[src/rtl/ex_muldiv_pkg.sv]
// Shared definitions for the M-extension execute unit: op codes, FSM states,
// forward-select encodings and per-op signedness helpers.
package ex_muldiv_pkg;

    typedef enum logic [2:0] {
        OP_MUL    = 3'b000,
        OP_MULH   = 3'b001,
        OP_MULHSU = 3'b010,
        OP_MULHU  = 3'b011,
        OP_DIV    = 3'b100,
        OP_DIVU   = 3'b101,
        OP_REM    = 3'b110,
        OP_REMU   = 3'b111
    } op_e;

    typedef enum logic [1:0] {
        S_IDLE = 2'b00,
        S_CALC = 2'b01,
        S_FIX  = 2'b10,
        S_DONE = 2'b11
    } state_e;

    localparam logic [1:0] FWD_EX_MEM = 2'b10;
    localparam logic [1:0] FWD_MEM_WB = 2'b01;

    // Context kept from acceptance to the FIX cycle.
    typedef struct packed {
        op_e  op;
        logic neg_a;
        logic neg_b;
    } op_ctx_t;

    function automatic logic op_a_signed(op_e op);
        return (op == OP_MUL) || (op == OP_MULH) || (op == OP_MULHSU) ||
               (op == OP_DIV) || (op == OP_REM);
    endfunction

    function automatic logic op_b_signed(op_e op);
        return (op == OP_MUL) || (op == OP_MULH) || (op == OP_DIV) || (op == OP_REM);
    endfunction

endpackage

[src/rtl/ex_muldiv_core.sv]
// Iterative unsigned datapath: shift-add multiply or restoring divide on
// magnitudes, one bit per cycle, plus the step counter.
module muldiv_core #(
    parameter int XLEN = 32
) (
    input  logic              clk,
    input  logic              rst_n,
    input  logic              start_i,
    input  logic              step_i,
    input  logic              is_div_i,
    input  logic [XLEN-1:0]   a_mag_i,
    input  logic [XLEN-1:0]   b_mag_i,
    output logic              last_o,
    output logic [2*XLEN-1:0] acc_o
);
    localparam int CW = $clog2(XLEN) + 1;

    logic [2*XLEN-1:0] acc_q, acc_d;
    logic [XLEN-1:0]   opnd_q, opnd_d;
    logic [CW-1:0]     cnt_q, cnt_d;
    logic              div_q, div_d;
    logic [XLEN:0]     addend, mul_sum, shifted, trial;

    // Multiply: product builds in the upper half while the multiplier shifts
    // out of the lower half. Divide: upper half is the partial remainder,
    // lower half collects quotient bits.
    always_comb begin
        addend  = acc_q[0] ? {1'b0, opnd_q} : '0;
        mul_sum = {1'b0, acc_q[2*XLEN-1:XLEN]} + addend;
        shifted = {acc_q[2*XLEN-1:XLEN], acc_q[XLEN-1]};
        trial   = shifted - {1'b0, opnd_q};
        acc_d   = acc_q;
        opnd_d  = opnd_q;
        cnt_d   = cnt_q;
        div_d   = div_q;
        if (start_i) begin
            acc_d  = {{XLEN{1'b0}}, (is_div_i ? a_mag_i : b_mag_i)};
            opnd_d = is_div_i ? b_mag_i : a_mag_i;
            cnt_d  = '0;
            div_d  = is_div_i;
        end else if (step_i) begin
            cnt_d = cnt_q + 1'b1;
            if (div_q)
                acc_d = {(trial[XLEN] ? shifted[XLEN-1:0] : trial[XLEN-1:0]),
                         acc_q[XLEN-2:0], ~trial[XLEN]};
            else
                acc_d = {mul_sum, acc_q[XLEN-1:1]};
        end
    end

    always_ff @(posedge clk or negedge rst_n) begin
        if (!rst_n) begin
            acc_q  <= '0;
            opnd_q <= '0;
            cnt_q  <= '0;
            div_q  <= 1'b0;
        end else begin
            acc_q  <= acc_d;
            opnd_q <= opnd_d;
            cnt_q  <= cnt_d;
            div_q  <= div_d;
        end
    end

    assign last_o = (cnt_q == CW'(XLEN - 1));
    assign acc_o  = acc_q;

endmodule

[src/rtl/ex_muldiv.sv]
// M-extension execute unit: operand forwarding, control FSM, special-case
// short-cuts and final sign/half selection around the iterative core.
module ex_muldiv
    import ex_muldiv_pkg::*;
#(
    parameter int XLEN   = 32,
    parameter bit FWD_EN = 1'b1
) (
    input  logic            clk,
    input  logic            rst_n,
    input  logic            in_valid,
    output logic            in_ready,
    input  logic [2:0]      funct3,
    input  logic [XLEN-1:0] read_data_1,
    input  logic [XLEN-1:0] read_data_2,
    input  logic [1:0]      ForwardA,
    input  logic [1:0]      ForwardB,
    input  logic [XLEN-1:0] forwarding_EX_MEM,
    input  logic [XLEN-1:0] forwarding_MEM_WB,
    input  logic            flush,
    output logic            out_valid,
    output logic [XLEN-1:0] out_result,
    output logic            stall
);
    localparam logic [XLEN-1:0] MIN_NEG = {1'b1, {(XLEN-1){1'b0}}};

    state_e            state_q, state_d;
    op_ctx_t           ctx_q, ctx_d;
    logic [XLEN-1:0]   result_q, result_d;
    logic [XLEN-1:0]   op_a, op_b, a_mag, b_mag, special_res, fix_res;
    logic [2*XLEN-1:0] acc, prod_s;
    logic              accept, special, neg_a, neg_b, last, div_zero;
    op_e               op;

    if (FWD_EN) begin : g_fwd
        always_comb begin
            if (ForwardA == FWD_EX_MEM)      op_a = forwarding_EX_MEM;
            else if (ForwardA == FWD_MEM_WB) op_a = forwarding_MEM_WB;
            else                             op_a = read_data_1;
            if (ForwardB == FWD_EX_MEM)      op_b = forwarding_EX_MEM;
            else if (ForwardB == FWD_MEM_WB) op_b = forwarding_MEM_WB;
            else                             op_b = read_data_2;
        end
    end else begin : g_nofwd
        assign op_a = read_data_1;
        assign op_b = read_data_2;
    end

    assign op       = op_e'(funct3);
    assign neg_a    = op_a_signed(op) & op_a[XLEN-1];
    assign neg_b    = op_b_signed(op) & op_b[XLEN-1];
    assign a_mag    = neg_a ? -op_a : op_a;
    assign b_mag    = neg_b ? -op_b : op_b;
    assign div_zero = (op_b == '0);
    assign special  = funct3[2] &
                      (div_zero | (!funct3[0] && op_a == MIN_NEG && op_b == '1));
    // funct3[1] distinguishes REM* from DIV* within the divide group.
    assign special_res = div_zero ? (funct3[1] ? op_a : '1)
                                  : (funct3[1] ? '0 : op_a);
    assign accept   = in_valid & (state_q == S_IDLE) & ~flush;

    muldiv_core #(.XLEN(XLEN)) u_core (
        .clk      (clk),
        .rst_n    (rst_n),
        .start_i  (accept & ~special),
        .step_i   (state_q == S_CALC),
        .is_div_i (funct3[2]),
        .a_mag_i  (a_mag),
        .b_mag_i  (b_mag),
        .last_o   (last),
        .acc_o    (acc)
    );

    always_ff @(posedge clk or negedge rst_n) begin
        if (!rst_n) state_q <= S_IDLE;
        else        state_q <= state_d;
    end

    always_comb begin
        state_d = state_q;
        case (state_q)
            S_IDLE:  if (accept) state_d = special ? S_DONE : S_CALC;
            S_CALC:  if (flush) state_d = S_IDLE; else if (last) state_d = S_FIX;
            S_FIX:   state_d = flush ? S_IDLE : S_DONE;
            default: state_d = S_IDLE;
        endcase
    end

    always_comb begin
        in_ready  = (state_q == S_IDLE);
        out_valid = (state_q == S_DONE);
        stall     = rst_n & (accept | (state_q == S_CALC) | (state_q == S_FIX));
    end

    always_comb begin
        prod_s  = (ctx_q.neg_a ^ ctx_q.neg_b) ? -acc : acc;
        fix_res = '0;
        case (ctx_q.op)
            OP_MUL:                        fix_res = prod_s[XLEN-1:0];
            OP_MULH, OP_MULHSU, OP_MULHU:  fix_res = prod_s[2*XLEN-1:XLEN];
            OP_DIV, OP_DIVU:               fix_res = (ctx_q.neg_a ^ ctx_q.neg_b) ?
                                                     -acc[XLEN-1:0] : acc[XLEN-1:0];
            default:                       fix_res = ctx_q.neg_a ?
                                                     -acc[2*XLEN-1:XLEN] : acc[2*XLEN-1:XLEN];
        endcase
        ctx_d    = ctx_q;
        result_d = result_q;
        if (accept) ctx_d = '{op: op, neg_a: neg_a, neg_b: neg_b};
        if (accept && special)                  result_d = special_res;
        else if (state_q == S_FIX && !flush)    result_d = fix_res;
    end

    always_ff @(posedge clk or negedge rst_n) begin
        if (!rst_n) begin
            ctx_q    <= '{op: OP_MUL, neg_a: 1'b0, neg_b: 1'b0};
            result_q <= '0;
        end else begin
            ctx_q    <= ctx_d;
            result_q <= result_d;
        end
    end

    assign out_result = result_q;

endmodule

[config.mk]
export PLATFORM = asap7
export DESIGN_NAME = ex_muldiv
export DESIGN_NICKNAME = d
export VERILOG_FILES = /design/src/rtl/ex_muldiv_pkg.sv /design/src/rtl/ex_muldiv_core.sv /design/src/rtl/ex_muldiv.sv
export SDC_FILE = /design/constraint.sdc
export NUM_CORES = 1
export LEC_CHECK = 0
export ABC_AREA = 1
export BUFFER_PORTS_ARGS = -buffer_cell BUFx2_ASAP7_75t_R
export CAP_MARGIN = 10
export CORE_MARGIN = 0.5
export CORE_UTILIZATION = 35
export CORNER = WC
export DETAILED_ROUTE_END_ITERATION = 10
export GPL_TIMING_DRIVEN = 0
export HOLD_SLACK_MARGIN = 15.0
export REMOVE_ABC_BUFFERS = 1
export SYNTH_ARGS = -nofsm -noshare
export SYNTH_HDL_FRONTEND = slang
export SYNTH_SLANG_ARGS = --single-unit
[constraint.sdc]
# times in ps, capacitances in fF
create_clock -name clk -period 1330 [get_ports clk]
set_clock_uncertainty 15 [all_clocks]
set_input_delay 199.5 -clock clk [delete_from_list [all_inputs] [get_ports clk]]
set_output_delay 199.5 -clock clk [all_outputs]
set_load 0.5 [all_outputs]
==> results of run 1 <==
-- worst paths after layout --
check	to	depth (start not counted)	slack [ps]	from
setup reg to reg	u_core.acc_o[52]$_DFFE_PN0P_	16	358	u_core.acc_o[31]$_DFFE_PN0P_
max in group asynchronous	u_core.acc_o[7]$_DFFE_PN0P_	2	1090	rst_n
hold / removal	u_core.cnt_q[1]$_DFFE_PN0P_	1	67	rst_n
hold reg to reg	out_result[9]$_DFFE_PN0P_	1	70	out_result[9]$_DFFE_PN0P_
min in group clk	out_result[9]$_DFFE_PN0P_	1	70	out_result[9]$_DFFE_PN0P_
setup / recovery	u_core.opnd_q[24]$_DFFE_PN0P_	17	237	funct3[2]
-- registers in the layout, summed over array words and instances (netlist names) --
signal,flops
ctx_q,5
out_result,32
u_core.opnd_q,32
u_core.cnt_q,6
u_core.div_q,1
state_q,2
u_core.acc_o,64
-- routing by layer --
metal  vias to the layer above  global-route usage (%)  wire, um
M2                       16259                    26.9      3900
M3                        1603                    24.5      5170
M7                           -                       0         0
M5                           0                    1.43       119
M4                         119                    2.28       852
M6                           0                       0         0
M1                       10928                       -         -
-- placed cells by master (no fill, tap or decap), types with 5 or more instances in the layout --
cell | netlist | routed
OA211x2 | 8 | 8
BUFx16f | 0 | 21
OR3x1 | 55 | 55
NOR2x2 | 6 | 6
AND3x1 | 118 | 118
AOI21x1 | 311 | 311
XOR2x2 | 100 | 100
INVx2 | 6 | 9
NAND2x2 | 7 | 7
OR2x2 | 13 | 13
OAI21x1 | 357 | 357
NOR2x1 | 349 | 349
DFFASRHQNx1 | 142 | 142
NAND3x1 | 55 | 55
OAI22x1 | 22 | 22
CKINVDCx6p67 | 0 | 5
NAND2x1 | 372 | 372
BUFx6f | 5 | 70
AO21x1 | 276 | 275
AND2x2 | 226 | 226
AND4x1 | 21 | 21
BUFx12f | 0 | 12
AOI22x1 | 5 | 5
BUFx2 | 150 | 171
TIEHIx1 | 1 | 142
NOR3x1 | 15 | 15
XNOR2x2 | 47 | 47
AOI211x1 | 7 | 7
OA21x2 | 94 | 94
MAJx2 | 13 | 13
INVx1 | 413 | 407
-- kinds of logic after synthesis --
kind of cell | Yosys count | synth area share [%]
AOI/OAI and AO/OA | 1091 | 34.4
other | 1 | 0.0126
xor gates and xnor gates | 147 | 6.80
adders and majority gates | 15 | 0.610
and+or+nand+nor | 1241 | 33.2
DFF | 142 | 15.5
buffers and inverters | 601 | 9.44
-- power groups by stage --
stage / Sequential, uW / Combinational (uW) / Clock [uW]
CTS: 255 / 1290 / 134
global placement: 274 / 1260 / 0
detailed placement: 257 / 1280 / 0
floorplan: 248 / 1060 / 0
finish: 257 / 1300 / 132
global route: 261 / 1350 / 137
-- area by class of cell --
class / count / area, um2 / area share [%]
flip-flops and latches: 142 / 53.8 / 13.9
repair buffers: 269 / 30.1 / 7.79
tie cells: 142 / 6.21 / 1.61
clock inverters: 15 / 3.78 / 0.977
well taps: 291 / 8.49 / 2.20
inverters: 420 / 18.6 / 4.82
multi-input cells: 2494 / 260 / 67.3
clock buffers: 17 / 5.31 / 1.37
-- per-stage QoR --
stage	power [uW]	hold WS, ps	instances	TNS (ps)	utilization (%)
floorplan	1310	65.5	3198	-928	-
global placement	1530	69.5	3662	-84618	36.5
detailed placement	1540	69.4	3754	0	38.3
CTS	1680	62.5	3786	0	39.2
global route	1750	61.2	3790	0	39.3
finish	1690	66.9	3790	0	39.3
-- worst register-to-register path: stages, from the launching register on --
cell and delay, ps:
DFFASRHQNx1 156, INVx1 104, NOR2x1 63, FAx1 63
AND3x1 57, OAI21x1 33, OR2x2 47, AOI21x1 42
OAI21x1 31, NAND3x1 51, NAND2x1 71, BUFx6f 54
BUFx6f 38, BUFx6f 36, NOR2x1 19, NOR2x1 25
OAI22x1 22
==> reports/metrics.csv, run 1 <==
stage,metric,value,unit
status,status,"finished, final reports clean",
clock_tree,cts_max_path_buffers,2,
detailed_routing,route.detailed.drc,0,
clock_tree,path_clk_slew,21,ps
logic_synthesis,synth_common_cells,"INVx1 (413), NAND2x1 (372), OAI21x1 (357)",
timing,grt_setup_unrepaired,false,
logic_synthesis,syn_inst,3238,
floorplan,core,984,um2
detailed_routing,ant_nets,0,
timing,period_share,82.2,%
clock_tree,numClockSinks,142,
logic_synthesis,ys.flop_type,DFFASRHQNx1,
timing,period_needed,1093,ps
placed_design,hpwlAfterDp,8580,um
placed_design,pre_cts_ws,81.9,ps
clock_tree,clock_latency,124,ps
logic_synthesis,yosys.cell_count.top_type,INVx1,
critical_path,crit_path_end_kind,flop,
floorplan,start_util,35.2,%
detailed_routing,routedWlPerCell,2.65,um
detailed_routing,wirelength,10000,um
logic_synthesis,async_reset_ff_share,100,%
clock_tree,cts_buffers,17,
logic_synthesis,netlist.area_leader.share,15.5,%
logic_synthesis,synth_seq_cells,142,
global_routing,grt_use_total,11.4,%
logic_synthesis,synth_area_per_cell,0.107,um2
logic_synthesis,ys_seq_area_share,15.5,%
critical_path,cp_slowest_cell,NOR2x1,
layout,drive_gt1_share,23.7,%
clock_tree,cts_hold_buf,0,
layout,nets,3627,
timing,finalWorstSetupSlack,237,ps
timing,hold_viol,0,
power_and_ir_drop,p_leak,4.07,uW
clock_tree,cts_tree,built,
detailed_routing,drt_iter0_markers,390,
floorplan,die_area,1050,um2
global_routing,overflow,0,
timing,max_freq,0.915,GHz
clock_tree,cts_root_buffer,BUFx8,
worst_hold_path,holdCritPathClass,in -> async,
floorplan,die_y,32.5,um
critical_path,cpPeakStageDelay,140,ps
detailed_routing,dr.pass1.iters,4,
global_routing,grt_pass1_wl,14700,um
global_routing,first_global_vias,24921,
critical_path,crit_family,buffers and inverters,
power_and_ir_drop,p_comb_share,76.9,%
power_and_ir_drop,p_sw_share,51.4,%
detailed_routing,vias,28909,
power_and_ir_drop,p_switching,868,uW
power_and_ir_drop,p_seq_share,15.3,%
flow_run,drv_cap,0,
global_routing,grt_start_max_net_pins,66,
logic_synthesis,synth_area_leaders,"DFFASRHQNx1 (16%), OAI21x1 (12%), AOI21x1 (10%)",
floorplan,ios,174,
critical_path,critical_path_class,in -> reg,
timing,slew-limit-headroom,3.94,%
timing,setup_violations,0,
power_and_ir_drop,p_per_area,4370,nW/um2
critical_path,startpoint_type,input port,
placed_design,gp_congestion,0.601,
critical_path,crit_fanout,38,
clock_tree,cts.repair.resized,0,
clock_tree,postCtsSetupBuffers,0,
critical_path,crit_arrival,1154,ps
logic_synthesis,synth.distinct_cells,38,
timing,slew_viol_final,0,
placed_design,dpl_cell_area,377,um2
layout,area_delta_synth_final,11.5,%
power_and_ir_drop,intPower,816,uW
logic_synthesis,synth_top_area_cell,DFFASRHQNx1,
layout,antenna_cells,0,
logic_synthesis,ys.warnings.count,1,
layout,final_area,386,um2
critical_path,crit_buf_inv,9,
floorplan,fp-row-count,116,
power_and_ir_drop,pwr-share-clk,7.8,%
timing,worst_pin_slew,307,ps
power_and_ir_drop,vdd_drop_max,1.76,mV
floorplan,die_w,32.5,um
placed_design,port_buffers,173,
detailed_routing,vias_per_cell,7.63,
layout,fillers,5083,
clock_tree,cts_max_level,4,
critical_path,crit_chain,BUFx4 > BUFx12f > BUFx16f > INVx4 > BUFx16f > AO21x1 > INVx1 > AO21x1 > NOR2x1 > INVx1 > BUFx6f > BUFx6f > AOI21x1 > XOR2x2 > NAND2x1 > NAND2x1 > OAI21x1,
critical_path,required,1391,ps
logic_synthesis,synth_area,347,um2
(Power assumes the default switching activity.)
==> run 2, diff against run 1 <==
Clock period 1330 ps to 970 ps, I/O delays scaled along.
==> reports/metrics.csv, run 2 (synthesis results as in run 1) <==
stage,metric,value,unit,change
status,status,"finished, final reports clean",,
clock_tree,cts_root_buffer,BUFx8,,
layout,utilization,39.4,%,+0.13 points
critical_path,crit_fanout,38,,unchanged
timing,slew-limit-headroom,6.47,%,+2.5 points
global_routing,overflow,0,,unchanged
detailed_routing,routedWlPerCell,2.65,um,about the same
clock_tree,cts_max_level,4,,unchanged
timing,grt_setup_unrepaired,false,,
timing,worst_pin_slew,299,ps,-8.08 ps
flow_run,drv_cap,0,,unchanged
layout,multi_input_area,261,um2,+0.16%
placed_design,hpwlAfterDp,8580,um,unchanged
power_and_ir_drop,fin_total_pwr,2310,uW,+37%
critical_path,crit_path_end_kind,flop,,
layout,seqCellArea,53.8,um2,unchanged
clock_tree,path_clk_slew,21,ps,about the same
global_routing,grt_start_max_net_pins,66,,unchanged
detailed_routing,wl_m2,3900,um,+0.23%
timing,period_needed,935,ps,
clock_tree,cts_buffers,17,,unchanged
floorplan,die_y,32.5,um,unchanged
detailed_routing,ant_nets,0,,unchanged
timing,max_freq,1.07,GHz,
clock_tree,numClockSinks,142,,unchanged
layout,drive_gt1_share,24.2,%,+0.44 points
detailed_routing,route.detailed.drc,0,,unchanged
detailed_routing,wl_m3,5220,um,+0.89%
placed_design,gp_congestion,0.601,,unchanged
detailed_routing,dr.pass1.iters,4,,unchanged
critical_path,startpoint_type,input port,,
critical_path,critical_path_class,in -> reg,,
floorplan,start_util,35.2,%,unchanged
detailed_routing,dr_wl_m4,847,um,-0.59%
layout,antenna_cells,0,,unchanged
critical_path,reg2reg_depth,16,,unchanged
power_and_ir_drop,p_per_area,5970,nW/um2,+37%
timing,hold_viol,0,,unchanged
floorplan,fp-row-count,116,,unchanged
detailed_routing,wirelength,10100,um,+0.48%
floorplan,core,984,um2,unchanged
global_routing,grt_use_total,11.4,%,about the same
floorplan,ios,174,,unchanged
detailed_routing,vias_per_cell,7.61,,-0.24%
detailed_routing,drt_iter0_markers,429,,+10%
floorplan,die_area,1050,um2,unchanged
layout,final_cell_mix,"INVx1 (404), NAND2x1 (374), OAI21x1 (357)",,
placed_design,dp_cells,3754,,unchanged
timing,setup_violations,0,,unchanged
global_routing,grt_pass1_wl,14700,um,about the same
global_routing,first_global_vias,24931,,+0.040%
detailed_routing,vias,28954,,+0.16%
layout,layout_commonest_cell,INVx1,,
layout,stdcell_count,3805,,+0.40%
placed_design,port_buffers,173,,unchanged
layout,largest_reg_flops,64,,unchanged
layout,fillers,5084,,+0.020%
critical_path,required,1033,ps,-357 ps
timing,slew_viol_final,0,,unchanged
timing,period_share,96.4,%,
layout,area_delta_synth_final,11.9,%,
floorplan,die_w,32.5,um,unchanged
power_and_ir_drop,p_leak,4.10,uW,+0.68%
layout,nets,3642,,+0.41%
clock_tree,cts_max_path_buffers,2,,unchanged
critical_path,crit_arrival,999,ps,-156 ps
clock_tree,clock_latency,125,ps,about the same
clock_tree,cts_tree,built,,
power_and_ir_drop,vdd_drop_max,2.41,mV,+37%
timing,setup_tns,0,ps,unchanged
worst_hold_path,holdCritPathClass,in -> async,,
run 2: changes by cell type in the layout (fill, tap and decap cells not counted):
cell	previous run	this run
NAND3x1	55	54
NAND3x2	1	2
BUFx6f	70	68
NAND2x1	372	374
NOR2x1	349	347
BUFx2	171	184
INVx2	9	10
NOR2x2	6	8
INVx1	407	404
INVx3	3	5
BUFx3	0	2
run 2: final cells by class:
cell class              count  share of cell area (%)
clock buffers              17                    1.37
clock inverters            15                   0.974
inverters                 420                    4.82
multi-input cells        2496                    67.2
flip-flops and latches    142                    13.9
well taps                 291                    2.19
tie cells                 142                    1.60
repair buffers            282                    7.98
run 2: routing by layer:
metal	part of all wire (%)	global-route usage, %	vias up
M3	52	24.5	1619
M1	-	-	10959
M2	39	26.8	16271
M5	1.2	1.43	0
M7	0	0	-
M6	0	0	0
M4	8.4	2.32	105
run 2: stage by stage:
step                      instance area [um2]  setup slack, ps  hold slack, ps
after CTS                                 386             2.01            33.3
after floorplan                           339             -386            65.5
after global placement                    360            -1162            69.5
final                                     388             34.8            36.1
after detailed placement                  377             -224            69.4
after global routing                      388             11.9            32.2
run 2: worst max-delay path, cell delays in order:
cell	delay, ps
BUFx4	61
BUFx12f	51
BUFx16f	44
INVx4	63
BUFx16f	59
AO21x1	42
INVx1	22
AO21x1	49
NOR2x2	81
INVx3	85
AO21x1	52
XOR2x2	55
NOR2x1	17
AO21x1	41
NOR2x1	32
AO21x1	33
run 2: what timing repair did:
action                     CTS  global route
setup endpoints to repair   44            51
cloned                       0             2
gates resized for setup      4             4
setup buffers                2            12
hold buffers                 1             0
pin swaps                    1             6
hold endpoints to repair    17             0
run 2: final timing paths:
path | endpoint | from | slack [ps]
max in group asynchronous | u_core.acc_o[7]$_DFFE_PN0P_ | rst_n | 757
min in group clk | ctx_q[2]$_DFFE_PN0P_ | funct3[0] | 47
min | u_core.cnt_q[1]$_DFFE_PN0P_ | rst_n | 36
max reg2reg | u_core.acc_o[52]$_DFFE_PN0P_ | u_core.acc_o[31]$_DFFE_PN0P_ | 43
min reg2reg | out_result[9]$_DFFE_PN0P_ | out_result[9]$_DFFE_PN0P_ | 70
max | u_core.opnd_q[7]$_DFFE_PN0P_ | funct3[2] | 35
run 2: power by group:
group          total, uW  switching, uW  internal [uW]
sequential           353            120            233
clock                182           78.1            103
combinational       1780            993            783
total               2310           1190           1120
